This design was run with modified .lib files in place of the original ASAP7 PDK's. Gate delays, capacitances and power were changed (see the excerpt below), so these are not the results of the original ASAP7. The PDK's .lef, .gds and wire RC files are unchanged.

## src/rtl/s1_wb_slave_sequencer_if.sv

```systemverilog
// Wishbone bundle between the single master, the sequencer and its NSLV slave harnesses.
// The slave modport is the sequencer's view; the master modport is the opposite side (core plus slave models).
interface s1_wb_slave_sequencer_if #(
   parameter int NSLV = 8
);
   logic                 wbm_cycle_i;
   logic                 wbm_strobe_i;
   logic [39:0]          wbm_addr_i;
   logic                 wbm_ack_o;
   logic [63:0]          wbm_data_o;
   logic [NSLV-1:0]      wbs_cycle_o;
   logic [NSLV-1:0]      wbs_strobe_o;
   logic [NSLV-1:0]      wbs_ack_i;
   logic [NSLV*64-1:0]   wbs_data_i;

   modport slave (
      input  wbm_cycle_i, wbm_strobe_i, wbm_addr_i, wbs_ack_i, wbs_data_i,
      output wbm_ack_o, wbm_data_o, wbs_cycle_o, wbs_strobe_o
   );

   modport master (
      output wbm_cycle_i, wbm_strobe_i, wbm_addr_i, wbs_ack_i, wbs_data_i,
      input  wbm_ack_o, wbm_data_o, wbs_cycle_o, wbs_strobe_o
   );
endinterface

```

## src/rtl/s1_wb_slave_sequencer.sv

```systemverilog
// Single-master Wishbone decoder/sequencer: one-hot slave select, timeout and unmapped termination.
// Optional error capture registers enabled by defining S1_WB_ERR_CAPTURE_EN.
module s1_wb_slave_sequencer #(
   parameter int               NSLV           = 8,
   parameter logic [NSLV*40-1:0] REGION_BASE  = {NSLV{40'h0}},
   parameter logic [NSLV*40-1:0] REGION_MASK  = {NSLV{40'h0}},
   parameter int               TIMEOUT_CYCLES = 255,
   parameter logic [63:0]      DEFAULT_DATA   = 64'h0100000001000000
) (
   input  logic                              sys_clock_i,
   input  logic                              sys_reset_i,
   s1_wb_slave_sequencer_if.slave            bus,
   output logic                              err_valid_o,
   output logic [39:0]                       err_addr_o,
   input  logic                              err_clear_i
);
   localparam logic [1:0] ST_IDLE = 2'd0;
   localparam logic [1:0] ST_BUSY = 2'd1;
   localparam logic [1:0] ST_ERR  = 2'd2;
   localparam logic [1:0] ST_TOUT = 2'd3;
   localparam logic [7:0] TMO_LAST = 8'(TIMEOUT_CYCLES - 1);

   logic [1:0]      state, state_n;
   logic [NSLV-1:0] sel, hit, hit_lo;
   logic [7:0]      cnt;
   logic [63:0]     dmux;
   logic            req, busy, synth, slv_ack;

   assign req   = bus.wbm_cycle_i & bus.wbm_strobe_i;
   assign busy  = (state == ST_BUSY);
   assign synth = (state == ST_ERR) | (state == ST_TOUT);

   always_comb begin
      hit = '0;
      for (int i = 0; i < NSLV; i++)
         hit[i] = ((bus.wbm_addr_i & REGION_MASK[40*i +: 40]) == REGION_BASE[40*i +: 40]);
   end

   // Overlapping regions: the lowest index wins.
   always_comb begin
      hit_lo = '0;
      for (int i = NSLV-1; i >= 0; i--)
         if (hit[i]) begin
            hit_lo    = '0;
            hit_lo[i] = 1'b1;
         end
   end

   always_comb begin
      dmux = '0;
      for (int i = 0; i < NSLV; i++)
         if (sel[i]) dmux = dmux | bus.wbs_data_i[64*i +: 64];
   end

   // Ack is qualified by the master request so an aborting master never sees one.
   assign slv_ack = req & |(bus.wbs_ack_i & sel);

   always_comb begin
      state_n = state;
      case (state)
         ST_IDLE: if (req) state_n = (|hit) ? ST_BUSY : ST_ERR;
         ST_BUSY: begin
            if (!req || slv_ack)       state_n = ST_IDLE;
            else if (cnt == TMO_LAST)  state_n = ST_TOUT;
         end
         default: state_n = ST_IDLE;
      endcase
   end

   always_ff @(posedge sys_clock_i or negedge sys_reset_i) begin
      if (!sys_reset_i) begin
         state <= ST_IDLE;
         sel   <= '0;
         cnt   <= '0;
      end else begin
         state <= state_n;
         if (state == ST_IDLE) begin
            if (req) sel <= hit_lo;
         end else if (state_n == ST_IDLE) begin
            sel <= '0;
         end
         // Zero whenever not staying in BUSY, so entry and abort both start from 0.
         if (busy && state_n == ST_BUSY)
            cnt <= (cnt == 8'hFF) ? cnt : cnt + 8'd1;
         else
            cnt <= '0;
      end
   end

   assign bus.wbs_cycle_o  = busy ? (sel & {NSLV{req}}) : '0;
   assign bus.wbs_strobe_o = busy ? (sel & {NSLV{req}}) : '0;
   assign bus.wbm_ack_o    = (busy & slv_ack) | synth;
   assign bus.wbm_data_o   = synth ? DEFAULT_DATA : (busy ? dmux : 64'h0);

`ifdef S1_WB_ERR_CAPTURE_EN
   logic        err_v;
   logic [39:0] err_a;

   always_ff @(posedge sys_clock_i or negedge sys_reset_i) begin
      if (!sys_reset_i) begin
         err_v <= 1'b0;
         err_a <= '0;
      end else if (synth && (!err_v || err_clear_i)) begin
         err_v <= 1'b1;
         err_a <= bus.wbm_addr_i;
      end else if (err_clear_i) begin
         err_v <= 1'b0;
      end
   end

   assign err_valid_o = err_v;
   assign err_addr_o  = err_a;
`else
   logic unused_err_clear;
   assign unused_err_clear = err_clear_i;
   assign err_valid_o      = 1'b0;
   assign err_addr_o       = '0;
`endif
endmodule
```

## src/flat_wrapper.sv

```systemverilog
// flat-port wrapper written by rule: the top's interface ports become plain ports
module s1_wb_slave_sequencer_flat 
#(
   parameter int               NSLV           = 8,
   parameter logic [NSLV*40-1:0] REGION_BASE  = {NSLV{40'h0}},
   parameter logic [NSLV*40-1:0] REGION_MASK  = {NSLV{40'h0}},
   parameter int               TIMEOUT_CYCLES = 255,
   parameter logic [63:0]      DEFAULT_DATA   = 64'h0100000001000000
)
  (sys_clock_i, sys_reset_i, err_valid_o, err_addr_o, err_clear_i, bus_wbm_cycle_i, bus_wbm_strobe_i, bus_wbm_addr_i, bus_wbs_ack_i, bus_wbs_data_i, bus_wbm_ack_o, bus_wbm_data_o, bus_wbs_cycle_o, bus_wbs_strobe_o);
  s1_wb_slave_sequencer_if #(.NSLV(NSLV)) bus_i ();
  input  logic sys_clock_i;
  input  logic sys_reset_i;
  output logic err_valid_o;
  output logic [39:0] err_addr_o;
  input  logic err_clear_i;
  input wire logic [$bits(bus_i.wbm_cycle_i)-1:0] bus_wbm_cycle_i;
  input wire logic [$bits(bus_i.wbm_strobe_i)-1:0] bus_wbm_strobe_i;
  input wire logic [$bits(bus_i.wbm_addr_i)-1:0] bus_wbm_addr_i;
  input wire logic [$bits(bus_i.wbs_ack_i)-1:0] bus_wbs_ack_i;
  input wire logic [$bits(bus_i.wbs_data_i)-1:0] bus_wbs_data_i;
  output wire logic [$bits(bus_i.wbm_ack_o)-1:0] bus_wbm_ack_o;
  output wire logic [$bits(bus_i.wbm_data_o)-1:0] bus_wbm_data_o;
  output wire logic [$bits(bus_i.wbs_cycle_o)-1:0] bus_wbs_cycle_o;
  output wire logic [$bits(bus_i.wbs_strobe_o)-1:0] bus_wbs_strobe_o;
  assign bus_i.wbm_cycle_i = bus_wbm_cycle_i;
  assign bus_i.wbm_strobe_i = bus_wbm_strobe_i;
  assign bus_i.wbm_addr_i = bus_wbm_addr_i;
  assign bus_i.wbs_ack_i = bus_wbs_ack_i;
  assign bus_i.wbs_data_i = bus_wbs_data_i;
  assign bus_wbm_ack_o = bus_i.wbm_ack_o;
  assign bus_wbm_data_o = bus_i.wbm_data_o;
  assign bus_wbs_cycle_o = bus_i.wbs_cycle_o;
  assign bus_wbs_strobe_o = bus_i.wbs_strobe_o;
  s1_wb_slave_sequencer #(.NSLV(NSLV), .REGION_BASE(REGION_BASE), .REGION_MASK(REGION_MASK), .TIMEOUT_CYCLES(TIMEOUT_CYCLES), .DEFAULT_DATA(DEFAULT_DATA)) u_core (.sys_clock_i(sys_clock_i), .sys_reset_i(sys_reset_i), .bus(bus_i), .err_valid_o(err_valid_o), .err_addr_o(err_addr_o), .err_clear_i(err_clear_i));
endmodule
```

## config.mk

```make
export PLATFORM = asap7
export DESIGN_NAME = s1_wb_slave_sequencer_flat
export DESIGN_NICKNAME = d
export VERILOG_FILES = /design/src/rtl/s1_wb_slave_sequencer_if.sv /design/src/rtl/s1_wb_slave_sequencer.sv /design/src/flat_wrapper.sv
export SDC_FILE = /design/constraint.sdc
export NUM_CORES = 1
export LEC_CHECK = 0
export ABC_CLOCK_PERIOD_IN_PS = 208
export BC_NLDM_LIB_FILES = /design/modified/asap7sc7p5t_AO_RVT_FF_nldm_211120.lib /design/modified/asap7sc7p5t_INVBUF_RVT_FF_nldm_220122.lib /design/modified/asap7sc7p5t_OA_RVT_FF_nldm_211120.lib /design/modified/asap7sc7p5t_SIMPLE_RVT_FF_nldm_211120.lib /design/modified/asap7sc7p5t_SEQ_RVT_FF_nldm_220123.lib
export BUFFER_PORTS_ARGS = -buffer_cell BUFx2_ASAP7_75t_R
export CORE_AREA = 1 1 22.6 22.8
export CORNER = BC
export DETAILED_ROUTE_END_ITERATION = 8
export DIE_AREA = 0 0 23.6 23.8
export HOLD_SLACK_MARGIN = 2.0
export SKIP_LAST_GASP = 1
export SLEW_MARGIN = 20
export SYNTH_ARGS = -nofsm -noshare
export SYNTH_HDL_FRONTEND = slang
export SYNTH_SLANG_ARGS = --single-unit
```

## constraint.sdc

```tcl
# times in ps, capacitances in fF
create_clock -name sys_clock_i -period 208 [get_ports sys_clock_i]
set_input_delay 10.4 -clock sys_clock_i [delete_from_list [all_inputs] [get_ports sys_clock_i]]
set_output_delay 10.4 -clock sys_clock_i [all_outputs]
set_load 5 [all_outputs]
```

## asap7_excerpts/config.mk

```make
# From asap7/config.mk (excerpt)
# A value set with ?= is a default, which the design's own settings replace.
export DONT_USE_CELLS          = *x1p*_ASAP7* *xp*_ASAP7*
export DONT_USE_CELLS          += SDF* ICG*
export IO_PLACER_H             ?= M4
export IO_PLACER_V             ?= M5
export MIN_ROUTING_LAYER       ?= M2
export MIN_CLK_ROUTING_LAYER   ?= M4
export MAX_ROUTING_LAYER       ?= M7
```

## asap7_excerpts/tech.lef

```lef
# From asap7/lef/asap7_tech_1x_201209.lef (excerpt)
LAYER M1
  TYPE ROUTING ;
  DIRECTION VERTICAL ;
  PITCH 0.036 ;
  WIDTH 0.018 ;
END M1
LAYER M2
  TYPE ROUTING ;
  DIRECTION HORIZONTAL ;
  WIDTH 0.018 ;
  PITCH 0.045 0.036 ;
END M2
LAYER M3
  TYPE ROUTING ;
  DIRECTION VERTICAL ;
  PITCH 0.036 ;
  WIDTH 0.018 ;
END M3
LAYER M4
  TYPE ROUTING ;
  DIRECTION HORIZONTAL ;
  PITCH 0.048 ;
  WIDTH 0.024 ;
END M4
LAYER M5
  TYPE ROUTING ;
  DIRECTION VERTICAL ;
  PITCH 0.048 ;
  WIDTH 0.024 ;
END M5
LAYER M6
  TYPE ROUTING ;
  DIRECTION HORIZONTAL ;
  PITCH 0.064 ;
  WIDTH 0.032 ;
END M6
LAYER M7
  TYPE ROUTING ;
  DIRECTION VERTICAL ;
  PITCH 0.064 ;
  WIDTH 0.032 ;
  TYPE ROUTING ;
  DIRECTION VERTICAL ;
END M7
# From asap7/lef/asap7sc7p5t_28_R_1x_220121a.lef (excerpt)
SITE asap7sc7p5t
  CLASS CORE ;
  SIZE 0.054 BY 0.270 ;
END asap7sc7p5t
```

## asap7_excerpts/setRC.tcl

```tcl
# From asap7/setRC.tcl (excerpt)
# kohm/um and fF/um, for estimates until the routed wires are extracted.
set_layer_rc -layer M2 -resistance 4.62311E-02 -capacitance 1.84542E-01
set_layer_rc -layer M3 -resistance 3.63251E-02 -capacitance 1.53955E-01
set_layer_rc -layer M4 -resistance 2.03083E-02 -capacitance 1.89434E-01
set_layer_rc -layer M5 -resistance 1.93005E-02 -capacitance 1.71593E-01
set_layer_rc -layer M6 -resistance 1.18619E-02 -capacitance 1.76146E-01
set_layer_rc -layer M7 -resistance 1.25311E-02 -capacitance 1.47030E-01
set_wire_rc -signal -resistance 3.23151E-02 -capacitance 1.73323E-01
set_wire_rc -clock -resistance 5.13971E-02 -capacitance 1.44549E-01
```

## asap7_excerpts/modified/cells.lib

```liberty
/* modified .lib: these are not the original PDK's values */
/* An excerpt, not the whole library; the values are the modified ones that the flow read. It holds,
   for a selection of cell families, the type with the most instances after synthesis of run 1. Some
   cells of the worst setup path after layout of run 1 are included. Some of that path's arcs have
   their delay table, with only the index points near the path's slews and loads. Further tables are
   examples, with their first few index points only. Units and nominal conditions, the same in each
   file, are given once. Other cells, attributes and tables are omitted. */
/* /design/modified/asap7sc7p5t_AO_RVT_FF_nldm_211120.lib (modified) */
library (asap7sc7p5t_AO_RVT_FF_nldm_211120) {
  delay_model : table_lookup;
  capacitive_load_unit (1,ff);
  leakage_power_unit : "1pW";
  time_unit : "1ps";
  voltage_unit : "1V";
  nom_voltage : 0.77;
  lu_table_template (delay_template_7x7_x1) {
    variable_1 : input_net_transition;
    variable_2 : total_output_net_capacitance;
  }
  cell (AO21x1_ASAP7_75t_R) {
    area : 0.08748;
    leakage_power () {
      value : 54.9501;
    }
    pin (Y) {
      direction : output;
      function : "(A1 * A2) + (B)";
      timing () {
        related_pin : "A1";
        timing_sense : positive_unate;
        timing_type : combinational;
        cell_rise (delay_template_7x7_x1) {
          index_1 ("5, 10, 20");
          index_2 ("0.72, 1.44");
          values ( \
            "8.61385, 10.2029", \
            "9.22719, 10.8188", \
            "10.2427, 11.8635" \
          );
        }
      }
    }
    pin (A1) {
      direction : input;
      capacitance : 0.527007;
    }
    pin (A2) {
      direction : input;
      capacitance : 0.539047;
    }
    pin (B) {
      direction : input;
      capacitance : 0.539294;
    }
  }
}
/* /design/modified/asap7sc7p5t_INVBUF_RVT_FF_nldm_220122.lib (modified) */
library (asap7sc7p5t_INVBUF_RVT_FF_nldm_211120) {
  lu_table_template (delay_template_7x7_x1) {
    variable_1 : input_net_transition;
    variable_2 : total_output_net_capacitance;
  }
  power_lut_template (power_template_7x7_x1) {
    variable_1 : input_transition_time;
    variable_2 : total_output_net_capacitance;
  }
  cell (BUFx2_ASAP7_75t_R) {
    area : 0.0729;
    leakage_power () {
      value : 68.7131;
    }
    pin (Y) {
      direction : output;
      function : "A";
      internal_power () {
        related_pin : "A";
        rise_power (power_template_7x7_x1) {
          index_1 ("5, 10, 20");
          index_2 ("1.44, 2.88");
          values ( \
            "0.252344, 0.26386", \
            "0.244791, 0.254818", \
            "0.238377, 0.245383" \
          );
        }
      }
    }
    pin (A) {
      direction : input;
      capacitance : 0.588583;
    }
  }
  cell (BUFx6f_ASAP7_75t_R) {
    area : 0.1458;
    pin (Y) {
      direction : output;
      function : "A";
      timing () {
        related_pin : "A";
        timing_sense : positive_unate;
        timing_type : combinational;
        cell_rise (delay_template_7x7_x1) {
          index_1 ("5, 10, 20, 40, 80, 160");
          index_2 ("2.88, 5.76");
          values ( \
            "14.3099, 16.4842", \
            "16.3267, 18.49", \
            "19.5717, 21.7601", \
            "24.0174, 26.2671", \
            "29.7829, 32.1661", \
            "36.8063, 39.4632" \
          );
        }
      }
    }
    pin (A) {
      direction : input;
      capacitance : 1.35982;
    }
  }
  cell (INVx1_ASAP7_75t_R) {
    area : 0.04374;
    leakage_power () {
      value : 16.9604;
    }
    pin (Y) {
      direction : output;
      function : "!A";
    }
    pin (A) {
      direction : input;
      capacitance : 0.574321;
    }
  }
  cell (INVx2_ASAP7_75t_R) {
    area : 0.05832;
    pin (Y) {
      direction : output;
      function : "!A";
      timing () {
        related_pin : "A";
        timing_sense : negative_unate;
        timing_type : combinational;
        cell_rise (delay_template_7x7_x1) {
          index_1 ("20, 40");
          index_2 ("1.44, 2.88, 5.76");
          values ( \
            "7.26788, 9.91135, 13.9382", \
            "9.66064, 13.157, 18.6209" \
          );
        }
      }
    }
    pin (A) {
      direction : input;
      capacitance : 1.10918;
    }
  }
}
/* /design/modified/asap7sc7p5t_OA_RVT_FF_nldm_211120.lib (modified) */
library (asap7sc7p5t_OA_RVT_FF_nldm_211120) {
  lu_table_template (delay_template_7x7_x1) {
    variable_1 : input_net_transition;
    variable_2 : total_output_net_capacitance;
  }
  cell (OAI21x1_ASAP7_75t_R) {
    area : 0.11664;
    leakage_power () {
      value : 49.4503;
    }
    pin (Y) {
      direction : output;
      function : "(!A1 * !A2) + (!B)";
      timing () {
        related_pin : "A1";
        timing_sense : negative_unate;
        timing_type : combinational;
        cell_rise (delay_template_7x7_x1) {
          index_1 ("5, 10");
          index_2 ("0.72, 1.44");
          values ( \
            "8.15779, 10.2078", \
            "9.76859, 11.7865" \
          );
        }
      }
    }
    pin (A1) {
      direction : input;
      capacitance : 1.17725;
    }
    pin (A2) {
      direction : input;
      capacitance : 1.02497;
    }
    pin (B) {
      direction : input;
      capacitance : 1.30995;
    }
  }
}
/* /design/modified/asap7sc7p5t_SIMPLE_RVT_FF_nldm_211120.lib (modified) */
library (asap7sc7p5t_SIMPLE_RVT_FF_nldm_250407) {
  lu_table_template (delay_template_7x7) {
    variable_1 : input_net_transition;
    variable_2 : total_output_net_capacitance;
  }
  power_lut_template (power_template_7x7) {
    variable_1 : input_transition_time;
    variable_2 : total_output_net_capacitance;
  }
  cell (AND2x2_ASAP7_75t_R) {
    area : 0.08748;
    cell_leakage_power : 75.8533;
    leakage_power () {
      value : 75.8533;
    }
    pin (Y) {
      direction : output;
      function : "(A * B)";
      internal_power () {
        related_pin : "B";
        rise_power (power_template_7x7) {
          index_1 ("5, 10");
          index_2 ("1.44, 2.88");
          values ( \
            "0.531276, 0.549017", \
            "0.523243, 0.53875" \
          );
        }
      }
    }
    pin (A) {
      direction : input;
      capacitance : 0.639046;
    }
    pin (B) {
      direction : input;
      capacitance : 0.652022;
    }
  }
  cell (AND3x4_ASAP7_75t_R) {
    area : 0.20412;
    pin (Y) {
      direction : output;
      function : "(A * B * C)";
      timing () {
        related_pin : "B";
        timing_sense : positive_unate;
        timing_type : combinational;
        cell_rise (delay_template_7x7) {
          index_1 ("5, 10, 20");
          index_2 ("5.76, 11.52, 23.04");
          values ( \
            "23.6845, 28.678, 37.3382", \
            "24.8482, 29.843, 38.5072", \
            "26.9787, 31.9754, 40.6557" \
          );
        }
      }
    }
    pin (A) {
      direction : input;
      capacitance : 1.22634;
    }
    pin (B) {
      direction : input;
      capacitance : 1.176;
    }
    pin (C) {
      direction : input;
      capacitance : 1.21609;
    }
  }
  cell (NAND2x1_ASAP7_75t_R) {
    area : 0.08748;
    cell_leakage_power : 43.0835;
    leakage_power () {
      value : 43.0835;
    }
    pin (Y) {
      direction : output;
      function : "(!A) + (!B)";
      timing () {
        related_pin : "A";
        timing_sense : negative_unate;
        timing_type : combinational;
        cell_rise (delay_template_7x7) {
          index_1 ("5, 10");
          index_2 ("0.72, 1.44");
          values ( \
            "7.91004, 9.95234", \
            "9.58186, 11.6364" \
          );
        }
      }
    }
    pin (A) {
      direction : input;
      capacitance : 0.917133;
    }
    pin (B) {
      direction : input;
      capacitance : 0.918467;
    }
  }
  cell (NOR2x1_ASAP7_75t_R) {
    area : 0.08748;
    cell_leakage_power : 25.6888;
    leakage_power () {
      value : 25.6888;
    }
    pin (Y) {
      direction : output;
      function : "(!A * !B)";
      timing () {
        related_pin : "A";
        timing_sense : negative_unate;
        timing_type : combinational;
        cell_rise (delay_template_7x7) {
          index_1 ("5, 10, 20");
          index_2 ("0.72, 1.44");
          values ( \
            "5.07968, 6.49394", \
            "5.9921, 7.4515", \
            "7.16759, 8.9076" \
          );
        }
      }
    }
    pin (A) {
      direction : input;
      capacitance : 1.13302;
    }
    pin (B) {
      direction : input;
      capacitance : 1.14836;
    }
  }
  cell (OR3x1_ASAP7_75t_R) {
    area : 0.08748;
    cell_leakage_power : 64.798;
    leakage_power () {
      value : 64.798;
    }
    pin (Y) {
      direction : output;
      function : "(A) + (B) + (C)";
      timing () {
        related_pin : "A";
        timing_sense : positive_unate;
        timing_type : combinational;
        cell_rise (delay_template_7x7) {
          index_1 ("5, 10, 20");
          index_2 ("0.72, 1.44");
          values ( \
            "8.18813, 9.8942", \
            "9.3416, 11.0498", \
            "10.9172, 12.65" \
          );
        }
      }
    }
    pin (A) {
      direction : input;
      capacitance : 0.68638;
    }
    pin (B) {
      direction : input;
      capacitance : 0.643846;
    }
    pin (C) {
      direction : input;
      capacitance : 0.678581;
    }
  }
  cell (TIEHIx1_ASAP7_75t_R) {
    area : 0.04374;
    cell_leakage_power : 0.614041;
    leakage_power () {
      value : 0.614041;
    }
    pin (H) {
      direction : output;
      function : "1";
    }
  }
  cell (XOR2x2_ASAP7_75t_R) {
    area : 0.16038;
    cell_leakage_power : 107.25;
    leakage_power () {
      value : 107.25;
    }
    pin (Y) {
      direction : output;
      function : "(A * !B) + (!A * B)";
      timing () {
        related_pin : "A";
        timing_sense : non_unate;
        timing_type : combinational;
        cell_rise (delay_template_7x7) {
          index_1 ("5, 10, 20");
          index_2 ("1.44, 2.88, 5.76");
          values ( \
            "18.7767, 20.8782, 24.4554", \
            "19.9694, 22.0742, 25.6508", \
            "22.0438, 24.1503, 27.7291" \
          );
        }
      }
    }
    pin (A) {
      direction : input;
      capacitance : 0.975909;
    }
    pin (B) {
      direction : input;
      capacitance : 1.06011;
    }
  }
}
/* /design/modified/asap7sc7p5t_SEQ_RVT_FF_nldm_220123.lib (modified) */
library (asap7sc7p5t_SEQ_RVT_FF_nldm_220123) {
  lu_table_template (delay_template_7x7) {
    variable_1 : input_net_transition;
    variable_2 : total_output_net_capacitance;
  }
  power_lut_template (passive_power_template_7x1) {
    variable_1 : input_transition_time;
  }
  cell (DFFASRHQNx1_ASAP7_75t_R) {
    area : 0.37908;
    leakage_power () {
      value : 78.1751;
    }
    pin (QN) {
      direction : output;
      function : "IQN";
      timing () {
        related_pin : "CLK";
        timing_sense : non_unate;
        timing_type : rising_edge;
        cell_fall (delay_template_7x7) {
          index_1 ("5, 10, 20");
          index_2 ("0.72, 1.44, 2.88, 5.76");
          values ( \
            "29.5831, 32.757, 37.8728, 45.6758", \
            "30.8242, 34.0021, 39.1185, 46.9192", \
            "33.094, 36.2669, 41.3903, 49.1913" \
          );
        }
      }
    }
    pin (CLK) {
      direction : input;
      capacitance : 0.457868;
      internal_power () {
        when : "(!D * !RESETN * !SETN * !QN)";
        rise_power (passive_power_template_7x1) {
          index_1 ("5, 10, 20");
          values ( \
            "0.277635, 0.273618, 0.269727" \
          );
        }
      }
    }
    pin (D) {
      direction : input;
      capacitance : 0.56732;
    }
    pin (RESETN) {
      direction : input;
      capacitance : 0.730647;
    }
    pin (SETN) {
      direction : input;
      capacitance : 1.05966;
    }
    ff (IQN,IQNN) {
      clear : "!SETN";
      clocked_on : "CLK";
      next_state : "!D";
      preset : "!RESETN";
    }
  }
}
```

# results with the modified .lib
# Yosys cells after proc, flatten, opt, wreduce, memory -nomap -nowiden
# Cells that the tools add are included.
# W data, S select, Z words.
[totals]
out_inout_bits = 122
input_bits = 565
ff_bits = 18
[classes]
mux = 20
bitwise_logic = 14
n_eq_ne = 8
reduce_logical = 8
n_addsub = 1
[op_table]
columns = ["operator", "n"]
rows = [
  ["$mux W64", 10],
  ["$or A64 B64 Y64", 7],
  ["$mux W8", 6],
  ["$and A8 B8 Y8", 2],
  ["$eq A8 B8 Y1 const B", 2],
  ["$add A8 B1 Y8 const B", 1],
  ["$reduce_or A8 Y1", 1],
  ["$mux W2", 3],
  ["$eq A2 B1 Y1 const B", 2],
  ["$eq A2 B2 Y1 const B", 2],
  ["$logic_not A2 Y1", 2],
  ["$pmux W2 S2", 1],
  ["$and A1 B1 Y1", 3],
  ["$ne A2 B1 Y1 const B", 1],
  ["$ne A2 B2 Y1 const B", 1],
  ["$or A1 B1 Y1", 2],
  ["$reduce_and A2 Y1", 1],
  ["$reduce_bool A2 Y1", 1],
  ["$logic_and A1 B1 Y1", 1],
  ["$logic_not A1 Y1", 1],
  ["$logic_or A1 B1 Y1", 1],
]

# Depth between registers and ports, before layout
# Gate-level depths: netlist of run 1.
[depth]
ltp_word = 17
mapped_depth = 6

# Worst setup path after synthesis of run 1
# Ideal clock, no wire load.
[synth_timing]
path_type = "register -> output"
start = "reg u_core.state[0]"
end = "out bus_wbs_strobe_o[0]"
path_slack_ps = 21.3
path_buffers = 3
arrival_ps = 176.3
stages_incl_launch_ff = 7
required_ps = 197.6
path_cell_list = "DFFASRHQNx1 > INVx1 > AND3x1 > BUFx3 > BUFx2 > AND2x2 > BUFx2"
[synth_via]
elab_chain_cells = 2
[synth_rtl]
columns = ["item", "line_no", "text"]
rows = [
  ["start: declaration", "s1_wb_slave_sequencer.sv:23", "logic [1:0] state, state_n;"],
  ["start signal: assignment", "s1_wb_slave_sequencer.sv:76", "state <= state_n;"],
  ["$eq A2 B1 Y1", "s1_wb_slave_sequencer.sv:30", "assign busy = (state == ST_BUSY);"],
  ["$mux W8", "-", ""],
  ["end: declaration", "flat_wrapper.sv:25", "output wire logic [$bits(bus_i.wbs_strobe_o)-1:0] bus_wbs_strobe_o;"],
]
# No other way between the ends.

# Worst setup path in the final report of run 1
[layout_timing]
start = "reg u_core.sel[0]"
end = "out bus_wbm_data_o[62]"
[layout_via]
elab_chain_cells = 17
[layout_rtl]
columns = ["item", "line_no", "text"]
rows = [
  ["start: declaration", "s1_wb_slave_sequencer.sv:24", "logic [NSLV-1:0] sel, hit, hit_lo;"],
  ["start signal: assignment", "s1_wb_slave_sequencer.sv:78", "if (req) sel <= hit_lo;"],
  ["$mux W64 *", "s1_wb_slave_sequencer.sv:52", "if (sel[i]) dmux = dmux | bus.wbs_data_i[64*i +: 64];"],
  ["$or A64 B64 Y64", "s1_wb_slave_sequencer.sv:52", ""],
  ["$mux W64 *", "s1_wb_slave_sequencer.sv:52", ""],
  ["$or A64 B64 Y64", "s1_wb_slave_sequencer.sv:52", ""],
  ["$mux W64 *", "s1_wb_slave_sequencer.sv:52", ""],
  ["$or A64 B64 Y64", "s1_wb_slave_sequencer.sv:52", ""],
  ["$mux W64 *", "s1_wb_slave_sequencer.sv:52", ""],
  ["$or A64 B64 Y64", "s1_wb_slave_sequencer.sv:52", ""],
  ["$mux W64 *", "s1_wb_slave_sequencer.sv:52", ""],
  ["$or A64 B64 Y64", "s1_wb_slave_sequencer.sv:52", ""],
  ["$mux W64 *", "s1_wb_slave_sequencer.sv:52", ""],
  ["$or A64 B64 Y64", "s1_wb_slave_sequencer.sv:52", ""],
  ["$mux W64 *", "s1_wb_slave_sequencer.sv:52", ""],
  ["$or A64 B64 Y64", "s1_wb_slave_sequencer.sv:52", ""],
  ["$mux W64 *", "s1_wb_slave_sequencer.sv:52", ""],
  ["$mux W64 * (2 in series)", "s1_wb_slave_sequencer.sv:93", "assign bus.wbm_data_o = synth ? DEFAULT_DATA : (busy ? dmux : 64'h0);"],
  ["end: declaration", "flat_wrapper.sv:23", "output wire logic [$bits(bus_i.wbm_data_o)-1:0] bus_wbm_data_o;"],
]
# Mark *: on every way between the ends. The rest lies on a longest branch, timed or not.

# The excerpt's cells in the synthesized netlist of run 1
[synth_cells_by_type]
columns = ["lib_cell", "n", "total_area_um2"]
rows = [
  ["AND2x2", 67, 5.861],
  ["BUFx2", 62, 4.520],
  ["DFFASRHQNx1", 11, 4.170],
  ["INVx1", 7, 0.306],
  ["NAND2x1", 5, 0.437],
  ["OR3x1", 5, 0.437],
  ["OAI21x1", 4, 0.467],
  ["AO21x1", 3, 0.262],
  ["NOR2x1", 2, 0.175],
  ["XOR2x2", 1, 0.160],
  ["TIEHIx1", 1, 0.044],
  ["types not in the excerpt (10)", 18, 1.997],
  ["total", 186, 18.837],
]

# Slew, load and delay along the final worst setup path of run 1
# Extracted parasitics: loads include the wires, and delays are computed at the effective capacitance, not at the whole load.
[layout_launch]
path_type = "register -> output"
launch_clock_arrival_ps = 41.7
[layout_path_arcs]
columns = ["lib_cell", "arc", "edges", "input_wire_delay_ps", "in_slew_ps", "fanout", "load_cap_fF", "arc_delay_ps", "t_out_ps"]
rows = [
  ["DFFASRHQNx1", "CLK->QN", "rise->fall", 0.0, 11.3, 3, 2.70, 38.6, 80.3],
  ["INVx2", "A->Y", "fall->rise", 0.3, 21.4, 3, 5.25, 13.2, 93.8],
  ["AND3x4", "B->Y", "rise->rise", 0.4, 18.5, 6, 15.88, 31.2, 125.4],
  ["BUFx6f", "A->Y", "rise->rise", 7.1, 40.5, 5, 5.23, 25.8, 158.3],
  ["AND2x2", "B->Y", "rise->rise", 0.4, 12.4, 1, 1.57, 17.2, 175.8],
  ["BUFx6f", "A->Y", "rise->rise", 0.1, 9.0, 1, 5.49, 17.6, 193.5],
]
[layout_capture]
arrival_ps = 194.3
required_ps = 197.6
path_slack_ps = 3.3

# results with the modified .lib
==> results of run 1 <==
-- power groups by stage --
stage / clock, W / sequential, W / combinational, W
3_5_place_dp: 0 / 0.0000427 / 0.000172
6_report: 0.000139 / 0.0000422 / 0.000222
3_3_place_gp: 0 / 0.0000426 / 0.000171
5_1_grt: 0.000144 / 0.0000423 / 0.000230
4_1_cts: 0.000140 / 0.0000421 / 0.000184
2_1_floorplan: 0 / 0.0000425 / 0.000135
-- routing by layer --
layer / up-vias / routed length, microns
M1: 780 / -
M2: 991 / 380
M3: 214 / 369
M5: 0 / 252
M4: 99 / 206
M7: - / 0
M6: 0 / 0
-- worst min-delay path: cells and delay by family --
| family | cells | cell delay [ps] |
|---|---|---|
| buffers and inverters | 2 | 18 |
| AND/OR/NAND/NOR | 2 | 26 |
-- stage by stage --
| step | std cells | worst slack, ps | hold slack [ps] | instance area [sq um] |
|---|---|---|---|---|
| after floorplan | 250 | 21.3 | -3.29 | 21.6 |
| after global placement | 486 | 23.7 | 21.4 | 31.9 |
| after detailed placement | 486 | 23.4 | 22.0 | 31.9 |
| after CTS | 499 | 1.04 | 2.60 | 34.0 |
| after global routing | 505 | -4.34 | 3.58 | 38.4 |
| final | 505 | 3.35 | 2.76 | 38.4 |
-- synthesized netlist by cell type --
cell,number,area share (%)
AND2x2,67,31
BUFx2,62,24
DFFASRHQNx1,11,22
INVx1,7,1.6
NAND2x1,5,2.3
OR3x1,5,2.3
AND3x1,4,1.9
OAI21x1,4,2.5
AO21x1,3,1.4
OA211x2,3,1.9
OR4x1,3,1.6
NOR2x1,2,0.93
OR5x1,2,1.2
AND5x2,1,1.5
AOI21x1,1,0.62
BUFx3,1,0.46
OA21x2,1,0.54
OR4x2,1,0.62
TIEHIx1,1,0.23
TIELOx1,1,0.23
XOR2x2,1,0.85
-- registers in the layout (all words and copies together) (netlist names) --
| register | flops |
|---|---|
| u_core.cnt | 8 |
| u_core.state | 2 |
| u_core.sel | 1 |
-- kinds of logic after synthesis --
family	share of synthesized area, %
compound gates	6.89
flops	22.1
other cells	0.464
buf+inv	26.1
xor+xnor	0.851
simple gates	43.6
-- cells in the final DEF, fill, tap and decap left out, drive strengths merged, types with 3 or more instances in the layout --
cell type and instances:
TIELO 55, BUF 157, OAI21 4, OR3 5, DFFASRHQN 11, INV 7
OR4 4, AND3 5, NAND2 5, AO21 3, OA211 3, TIEHI 11
AND2 67
-- cell type report --
| class | count | area, sq um |
|---|---|---|
| multi-input cells | 104 | 10.4 |
| inverters | 7 | 0.350 |
| well taps | 160 | 4.67 |
| fillers | 1703 | 427 |
| repair buffers | 153 | 15.2 |
| clock buffers | 4 | 0.758 |
| tie cells | 66 | 2.89 |
| flip-flops and latches | 11 | 4.17 |
-- final timing paths --
kind | cells after the start | to | slack [ps]
worst max-delay path | 5 | bus_wbm_data_o[62] | 3
worst min-delay path | 4 | u_core.state[1] | 3
worst max register to register | 4 | u_core.cnt[3] | 42
worst min register to register | 2 | u_core.state[1] | 43
max in group asynchronous | 3 | u_core.cnt[5] | 191
min in group asynchronous | 3 | u_core.cnt[3] | 9
-- what timing repair did --
item,4_1_cts,5_1_grt
pin swaps,1,1
gates resized for setup,26,130
gates cloned,3,5
hold buffers,5,0
hold endpoints to repair,12,0
setup endpoints to repair,64,62
setup buffers,1,1
==> reports/summary.txt, run 1 <==
Worst Setup End Kind -> output port
num rows -> 80
VDD IR max -> 0.00263 V
gr busiest metal -> M2
DP HPWL -> 1.05 mm
largest net degree at the start of global routing -> 12
setup_tns -> 0 ps
crit path launch type -> register
Global Route M4 Usage -> 2.15%
Switching Share -> 38.0%
Clock Tree Buf Depth -> 2
Final #Nets -> 911
cell family contributing the most delay on the critical path -> buffers and inverters
Clock H-tree levels -> 1
Vias/cell -> 4.13
sequential power share -> 10.5%
RSZ-0062 raised after global routing -> true
Worst slew margin -> 86.2%
wire length per cell -> 2.39 microns
clock network power share -> 34.5%
Min-Delay Startpoint -> bus_wbm_strobe_i
TritonRoute pass-1 iters -> 2
CTS buffer count -> 3
1st-iter DRT viols -> 10
top achievable clock speed -> 4890 MHz
minimum clock period -> 205 ps
final core occ -> 8.25%
drt total wl -> 1.21 mm
worst-path cell chain -> INVx2 -> AND3x4 -> BUFx6f -> AND2x2 -> BUFx6f
Mapped Avg Cell Area -> 0.101 sq um
max-slew violations -> 0
status -> completed
starting density of the core -> 4.05%
M3 Track Usage GR -> 3.19%
Max FO, Critical Path -> 6
critical path's largest stage delay -> 39 ps
sequential-to-total area share from yosys stat -> 22.1%
Mapped Area -> 18.8 sq um
Post-DRT Antenna Nets -> 0
global-route wire length before repair -> 1.49 mm
CTS sink count -> 11
CTS tree -> built
DRC errors left -> 0
WS Path Type -> register to output port
CP startpoint -> u_core.sel[0]
Die Area -> 562 sq um
final setup vio count -> 0
Syn Inst Count -> 186
synth unique cells -> 21
Core ar. -> 465 sq um
worst path bufs/invs -> 3
share of cells above drive strength 1 -> 68.1%
launch point of the worst reg-to-reg path -> u_core.cnt[5]
Worst path slowest cell -> DFFASRHQNx1
vias in the first global route -> 2066
Critical Path RT -> 198 ps
Antenna Cells -> 0
CTS clock-pin slew for the worst setup and hold paths -> 11 ps
worst hold path class -> input pin to register
Tcrit/Tclk final -> 98.4%
root buffer cell -> BUFx8
port bufs -> 135
YS warnings -> 1
internal power -> 0.000250 W
worst-margin pin slew -> 44.1 ps
remaining global-route overflow -> 0
gr usage total -> 2.30%
GPL Wtd Cong -> 0.507
Pwr Total -> 0.000403 W
final hold vios -> 0
I/O pin count -> 687
Pleak -> 19.7 nW
register bit total from synthesis -> 11
Power Dens Cells -> 10500 nW/um^2
M2 usage -> 3.76%
max cap viols -> 0
Data arrival, critical path -> 194 ps
Die H -> 23.8 microns
cell mode on critical path -> BUFx6f
Clk Latency, worst-skew pair -> 42 ps
synthesis-to-layout area growth -> 104%
Die Wd -> 23.6 microns
total number of vias -> 2084
Gate power share -> 55.0%
Net Sw Power -> 0.000153 W
final setup skew -> 1.26 ps
Power figures use the tool's default switching activity.
==> run 2: changes to the inputs <==
--- a/config.mk
+++ b/config.mk
@@ -5,13 +5,14 @@
 export SDC_FILE = /design/constraint.sdc
 export NUM_CORES = 1
 export LEC_CHECK = 0
+export ABC_AREA = 1
 export ABC_CLOCK_PERIOD_IN_PS = 208
 export BC_NLDM_LIB_FILES = /design/modified/asap7sc7p5t_AO_RVT_FF_nldm_211120.lib /design/modified/asap7sc7p5t_INVBUF_RVT_FF_nldm_220122.lib /design/modified/asap7sc7p5t_OA_RVT_FF_nldm_211120.lib /design/modified/asap7sc7p5t_SIMPLE_RVT_FF_nldm_211120.lib /design/modified/asap7sc7p5t_SEQ_RVT_FF_nldm_220123.lib
 export BUFFER_PORTS_ARGS = -buffer_cell BUFx2_ASAP7_75t_R
-export CORE_AREA = 1 1 22.6 22.8
+export CORE_AREA = 1 1 22.5 22.7
 export CORNER = BC
 export DETAILED_ROUTE_END_ITERATION = 8
-export DIE_AREA = 0 0 23.6 23.8
+export DIE_AREA = 0 0 23.5 23.7
 export HOLD_SLACK_MARGIN = 2.0
 export SKIP_LAST_GASP = 1
 export SLEW_MARGIN = 20
# results with the modified .lib
==> reports/summary.txt, run 2 <==
root buffer cell -> BUFx8
biggest regs -> u_core.cnt (8), u_core.state (2), u_core.sel (1)
starting density of the core -> 4.57%
final hold vios -> 0
CTS clock-pin slew for the worst setup and hold paths -> 11 ps
CTS tree -> built
remaining global-route overflow -> 0
Critical Path RT -> 198 ps
Largest Register -> u_core.cnt
global-route wire length before repair -> 1.47 mm
Syn Inst Count -> 195
Antenna Cells -> 0
most common cell after layout, fill and taps aside -> BUFx2
launch point of the worst reg-to-reg path -> u_core.sel[0]
Mapped Area -> 21.1 sq um
sequential-to-total area share from yosys stat -> 19.7%
Min-Delay Startpoint -> bus_wbm_strobe_i
Tcrit/Tclk final -> 98.8%
wl on M2 -> 272 microns
M3 routed wirelength -> 434 microns
TritonRoute pass-1 iters -> 2
most common cell in the netlist -> BUFx2
Mapped Avg Cell Area -> 0.108 sq um
fin worst setup slack -> 2.44 ps
Worst Setup End Kind -> output port
synth unique cells -> 21
Core ar. -> 463 sq um
cell taking the most area after synthesis -> AND2x2
I/O pin count -> 687
Data arrival, critical path -> 195 ps
YS warnings -> 1
Die Wd -> 23.5 microns
worst-margin pin slew -> 49.4 ps
Post-DRT Antenna Nets -> 0
Pleak -> 18.4 nW
vias in the first global route -> 2164
Hold WS -> 3.20 ps
register bit total from synthesis -> 11
Power Dens Cells -> 9560 nW/um^2
GPL Wtd Cong -> 0.506
top cells by count, synth -> 57 x BUFx2, 52 x AND2x2
synthesis-to-layout area growth -> 82.0%
wire length on M4 -> 136 microns
largest net degree at the start of global routing -> 15
most frequent cells in the layout -> 95 x BUFx2, 55 x TIELOx1, 49 x AND2x2
max-slew violations -> 0
max reg flops -> 8
crit path launch type -> register
Most used DFF post-synth -> DFFASRHQNx1
largest cells by area after synthesis -> AND2x2 22%, DFFASRHQNx1 20%, BUFx2 20%
CTS sink count -> 11
Clock Tree Buf Depth -> 2
worst hold path class -> input pin to register
Worst slew margin -> 84.6%
status -> completed
pre-CTS setup slack -> 34.4 ps
Clock H-tree levels -> 1
M3 Track Usage GR -> 4.05%
final setup skew -> 1.06 ps
Fill cells -> 1730
share of cells above drive strength 1 -> 64.6%
Clk Latency, worst-skew pair -> 42 ps
port bufs -> 135
Vias/cell -> 3.95
Die Area -> 557 sq um
top achievable clock speed -> 4860 MHz
drt total wl -> 1.11 mm
minimum clock period -> 206 ps
setup_tns -> 0 ps
CTS buffer count -> 3
Die H -> 23.7 microns
max cap viols -> 0
Global Route M4 Usage -> 1.43%
Final #Nets -> 922
WS Path Type -> register to output port
final setup vio count -> 0
RSZ-0062 raised after global routing -> true
M2 usage -> 3.28%
top cell type's share of synthesized area -> 21.5%
num rows -> 80
CP startpoint -> u_core.state[0]
ys async rst share -> 100%
wire length per cell -> 2.14 microns
DRC errors left -> 0
DP HPWL -> 966 microns
Max FO, Critical Path -> 5
gr usage total -> 2.30%
gr busiest metal -> M3
1st-iter DRT viols -> 26
VDD IR max -> 0.00283 V
total number of vias -> 2038
==> run 2: where the power goes <==
| part | leakage, nW | internal [W] | total, W | switching (W) |
|---|---|---|---|---|
| sequential | 0.462 | 0.0000407 | 0.0000438 | 0.00000310 |
| combinational | 17.5 | 0.0000986 | 0.000222 | 0.000123 |
| clock | 0.369 | 0.0000740 | 0.000102 | 0.0000285 |
==> run 2: kinds of logic (layout without fill, tap and decap cells) <==
| kind of cell | count (synthesis) | after routing | synth area share [%] |
|---|---|---|---|
| AND/OR/NAND/NOR | 87 | 88 | 40.6 |
| buffers and inverters | 75 | 171 | 27.5 |
| AO/OA/AOI/OAI | 15 | 15 | 8.00 |
| flip-flops | 11 | 11 | 19.7 |
| XOR/XNOR | 5 | 5 | 3.79 |
| other | 2 | 66 | 0.414 |
==> run 2: cell type report <==
cell class	count	area (sq um)	area share [%]
timing repair buffer	155	14.3	37.2
clock inverter	1	0.0437	0.114
inverter	12	0.554	1.44
sequential	11	4.17	10.8
clock buffer	3	0.525	1.36
tap	160	4.67	12.1
multi-input combinational	108	11.3	29.4
tie	66	2.89	7.50
==> run 2: path summary, 6_finish.rpt <==
kind,slack (ps),end,cells after the start
worst max-delay path,2,bus_wbm_data_o[14],7
worst min-delay path,3,u_core.state[0],4
worst max register to register,72,u_core.cnt[0],7
worst min register to register,35,u_core.cnt[6],2
max in group asynchronous,189,u_core.state[0],3
min in group asynchronous,10,u_core.cnt[4],3
==> run 2: what timing repair did <==
action / CTS / global route
setup endpoints to repair: 56 / 61
pin swaps: 1 / 10
endpoints found under the hold margin: 12 / 0
hold buffers: 3 / 0
gates cloned: 6 / 0
resized for setup: 36 / 65
setup buffers: 7 / 3
==> run 2: metal layers <==
metal | up-vias | share of wire, %
M1 | 783 | -
M2 | 895 | 25
M3 | 223 | 39
M4 | 137 | 12
M5 | 0 | 24
M6 | 0 | 0
M7 | - | 0
==> run 2: critical path, cell delays in order, from the launching register on <==
cell	delay (ps)
DFFASRHQNx1	38
INVx3	8
NAND2x2	11
NOR2x2	11
BUFx6f	24
BUFx12f	22
AND2x4	15
BUFx3	20
==> run 2: through the flow <==
stage,power [W],util (%),instances,cell area (sq um)
global route,0.000381,8.31,516,38.5
global placement,0.000227,7.25,494,33.6
finish,0.000368,8.31,516,38.5
detailed placement,0.000228,7.25,494,33.6
CTS,0.000357,7.92,514,36.7
floorplan,0.000198,-,259,23.9
==> run 3: changes to the inputs <==
--- a/config.mk
+++ b/config.mk
@@ -6,7 +6,7 @@
 export NUM_CORES = 1
 export LEC_CHECK = 0
 export ABC_AREA = 1
-export ABC_CLOCK_PERIOD_IN_PS = 208
+export ABC_CLOCK_PERIOD_IN_PS = 230
 export BC_NLDM_LIB_FILES = /design/modified/asap7sc7p5t_AO_RVT_FF_nldm_211120.lib /design/modified/asap7sc7p5t_INVBUF_RVT_FF_nldm_220122.lib /design/modified/asap7sc7p5t_OA_RVT_FF_nldm_211120.lib /design/modified/asap7sc7p5t_SIMPLE_RVT_FF_nldm_211120.lib /design/modified/asap7sc7p5t_SEQ_RVT_FF_nldm_220123.lib
 export BUFFER_PORTS_ARGS = -buffer_cell BUFx2_ASAP7_75t_R
 export CORE_AREA = 1 1 22.5 22.7
==> constraint.sdc (replaced) <==
# times in ps, capacitances in fF
create_clock -name sys_clock_i -period 230 [get_ports sys_clock_i]
set_input_delay 11.5 -clock sys_clock_i [delete_from_list [all_inputs] [get_ports sys_clock_i]]
set_output_delay 11.5 -clock sys_clock_i [all_outputs]
set_load 5 [all_outputs]
# results with the modified .lib
==> reports/summary.txt, run 3 (synthesized netlist as in run 2, its figures left out) <==
largest net degree at the start of global routing -> 34
Core ar. -> 463 sq um
pre-CTS setup slack -> 30.3 ps
internal power -> 0.000164 W
CTS buffer count -> 3
Switching Share -> 44.9%
setup_tns -> 0 ps
DRC errors left -> 0
synthesis-to-layout area growth -> 61.4%
cells on worst reg2reg path -> 7
Largest Register -> u_core.cnt
WS Path Type -> register to output port
Clk Latency, worst-skew pair -> 42 ps
drt total wl -> 1.02 mm
most frequent cells in the layout -> 138 x BUFx2, 55 x TIELOx1, 52 x AND2x2
WHS Endpoint -> u_core.state[0]
Critical R2R Capture -> u_core.cnt[3]
TritonRoute pass-1 iters -> 4
CTS sink count -> 11
top achievable clock speed -> 4530 MHz
final setup skew -> 0.993 ps
sequential power share -> 13.5%
global-route wire length before repair -> 1.37 mm
FF-to-FF setup slack -> 89 ps
hold-critical path depth -> 4
worst hold path class -> input pin to register
Max FO, Critical Path -> 33
biggest regs -> u_core.cnt (8), u_core.state (2), u_core.sel (1)
RSZ-0062 raised after global routing -> false
status -> completed
Min-Delay Startpoint -> bus_wbm_strobe_i
root buffer cell -> BUFx8
I/O pin count -> 687
max cap viols -> 0
Final #Nets -> 905
share of cells above drive strength 1 -> 63.1%
CTS clock-pin slew for the worst setup and hold paths -> 11 ps
launch point of the worst reg-to-reg path -> u_core.sel[0]
final setup vio count -> 0
Worst slew margin -> 70.1%
clock network power share -> 30.9%
wire length per cell -> 2.04 microns
max reg flops -> 8
Die Area -> 557 sq um
vias in the first global route -> 2113
Critical Path RT -> 219 ps
Pleak -> 13.6 nW
final hold vios -> 0
Clock H-tree levels -> 1
total number of vias -> 1923
num rows -> 80
Power Dens Cells -> 8720 nW/um^2
Fill cells -> 1759
starting density of the core -> 4.57%
VDD IR max -> 0.00245 V
Die Wd -> 23.5 microns
most common cell after layout, fill and taps aside -> BUFx2
Vias/cell -> 3.85
Data arrival, critical path -> 209 ps
DP HPWL -> 959 microns
gr usage total -> 2.15%
Antenna Cells -> 0
Worst Setup End Kind -> output port
Die H -> 23.7 microns
1st-iter DRT viols -> 7
GPL Wtd Cong -> 0.533
minimum clock period -> 221 ps
Clock Tree Buf Depth -> 2
fin worst setup slack -> 9.37 ps
Net Sw Power -> 0.000134 W
Gate power share -> 55.7%
Hold WS -> 5.19 ps
max-slew violations -> 0
CTS tree -> built
remaining global-route overflow -> 0
Post-DRT Antenna Nets -> 0
crit path launch type -> register
Tcrit/Tclk final -> 95.9%
setup bufs post-CTS -> 0
worst-margin pin slew -> 95.8 ps
port bufs -> 135
==> run 3: timing repair <==
item / 4_1_cts / 5_1_grt
hold endpoints to repair: 12 / 0
endpoints found under the setup margin: 64 / 0
hold buffers: 3 / 0
resized for setup: 1 / 0
==> run 3: critical path, cell delays in order (launching register included) <==
cell and delay [ps]:
DFFASRHQNx1 39, INVx3 9, NAND2x2 16, NOR2x2 26
AND2x2 33, BUFx2 25
==> run 3: through the flow <==
stage               instances  total power (W)  util, %  cell area (sq um)
global route              499         0.000309     7.37               34.1
global placement          491         0.000205     7.17               33.2
detailed placement        491         0.000206     7.17               33.2
floorplan                 259         0.000179        -               23.9
CTS                       499         0.000300     7.37               34.1
finish                    499         0.000298     7.37               34.1
==> run 3: final cells by class <==
type,instances,area (sq um),share of cell area [%]
timing repair buffer,138,10.1,29.5
inverter,12,0.554,1.62
tie,66,2.89,8.46
tap,160,4.67,13.7
clock inverter,1,0.0437,0.128
sequential,11,4.17,12.2
multi-input combinational,108,11.2,32.9
clock buffer,3,0.525,1.54
==> run 3: power by group through the flow <==
stage | Sequential, W | Clock (W) | Combinational [W]
3_3_place_gp | 0.0000397 | 0 | 0.000165
5_1_grt | 0.0000402 | 0.0000963 | 0.000173
4_1_cts | 0.0000402 | 0.0000933 | 0.000167
3_5_place_dp | 0.0000398 | 0 | 0.000166
6_report | 0.0000400 | 0.0000918 | 0.000166
2_1_floorplan | 0.0000395 | 0 | 0.000139
==> run 3: worst max path at each step <==
stage / end / from / slack, ps / cells past startpoint
2_1_floorplan: bus_wbs_strobe_o[0] / u_core.state[0] / 81 / 6
3_3_place_gp: bus_wbm_data_o[36] / u_core.state[0] / 35 / 5
3_5_place_dp: bus_wbm_data_o[38] / u_core.state[0] / 30 / 5
4_1_cts: bus_wbm_data_o[38] / u_core.state[0] / 11 / 5
5_1_grt: bus_wbm_data_o[38] / u_core.state[0] / 2 / 5
6_report: bus_wbm_data_o[38] / u_core.state[0] / 9 / 5
==> run 3: layer usage <==
layer | routed length [microns] | track usage (%) | vias up | share of wire [%]
M7 | 0 | 0 | - | 0
M6 | 0 | 0 | 0 | 0
M5 | 233 | 2.70 | 0 | 23
M4 | 160 | 1.79 | 133 | 16
M3 | 408 | 3.80 | 210 | 40
M2 | 217 | 2.63 | 831 | 21
M1 | - | - | 749 | -
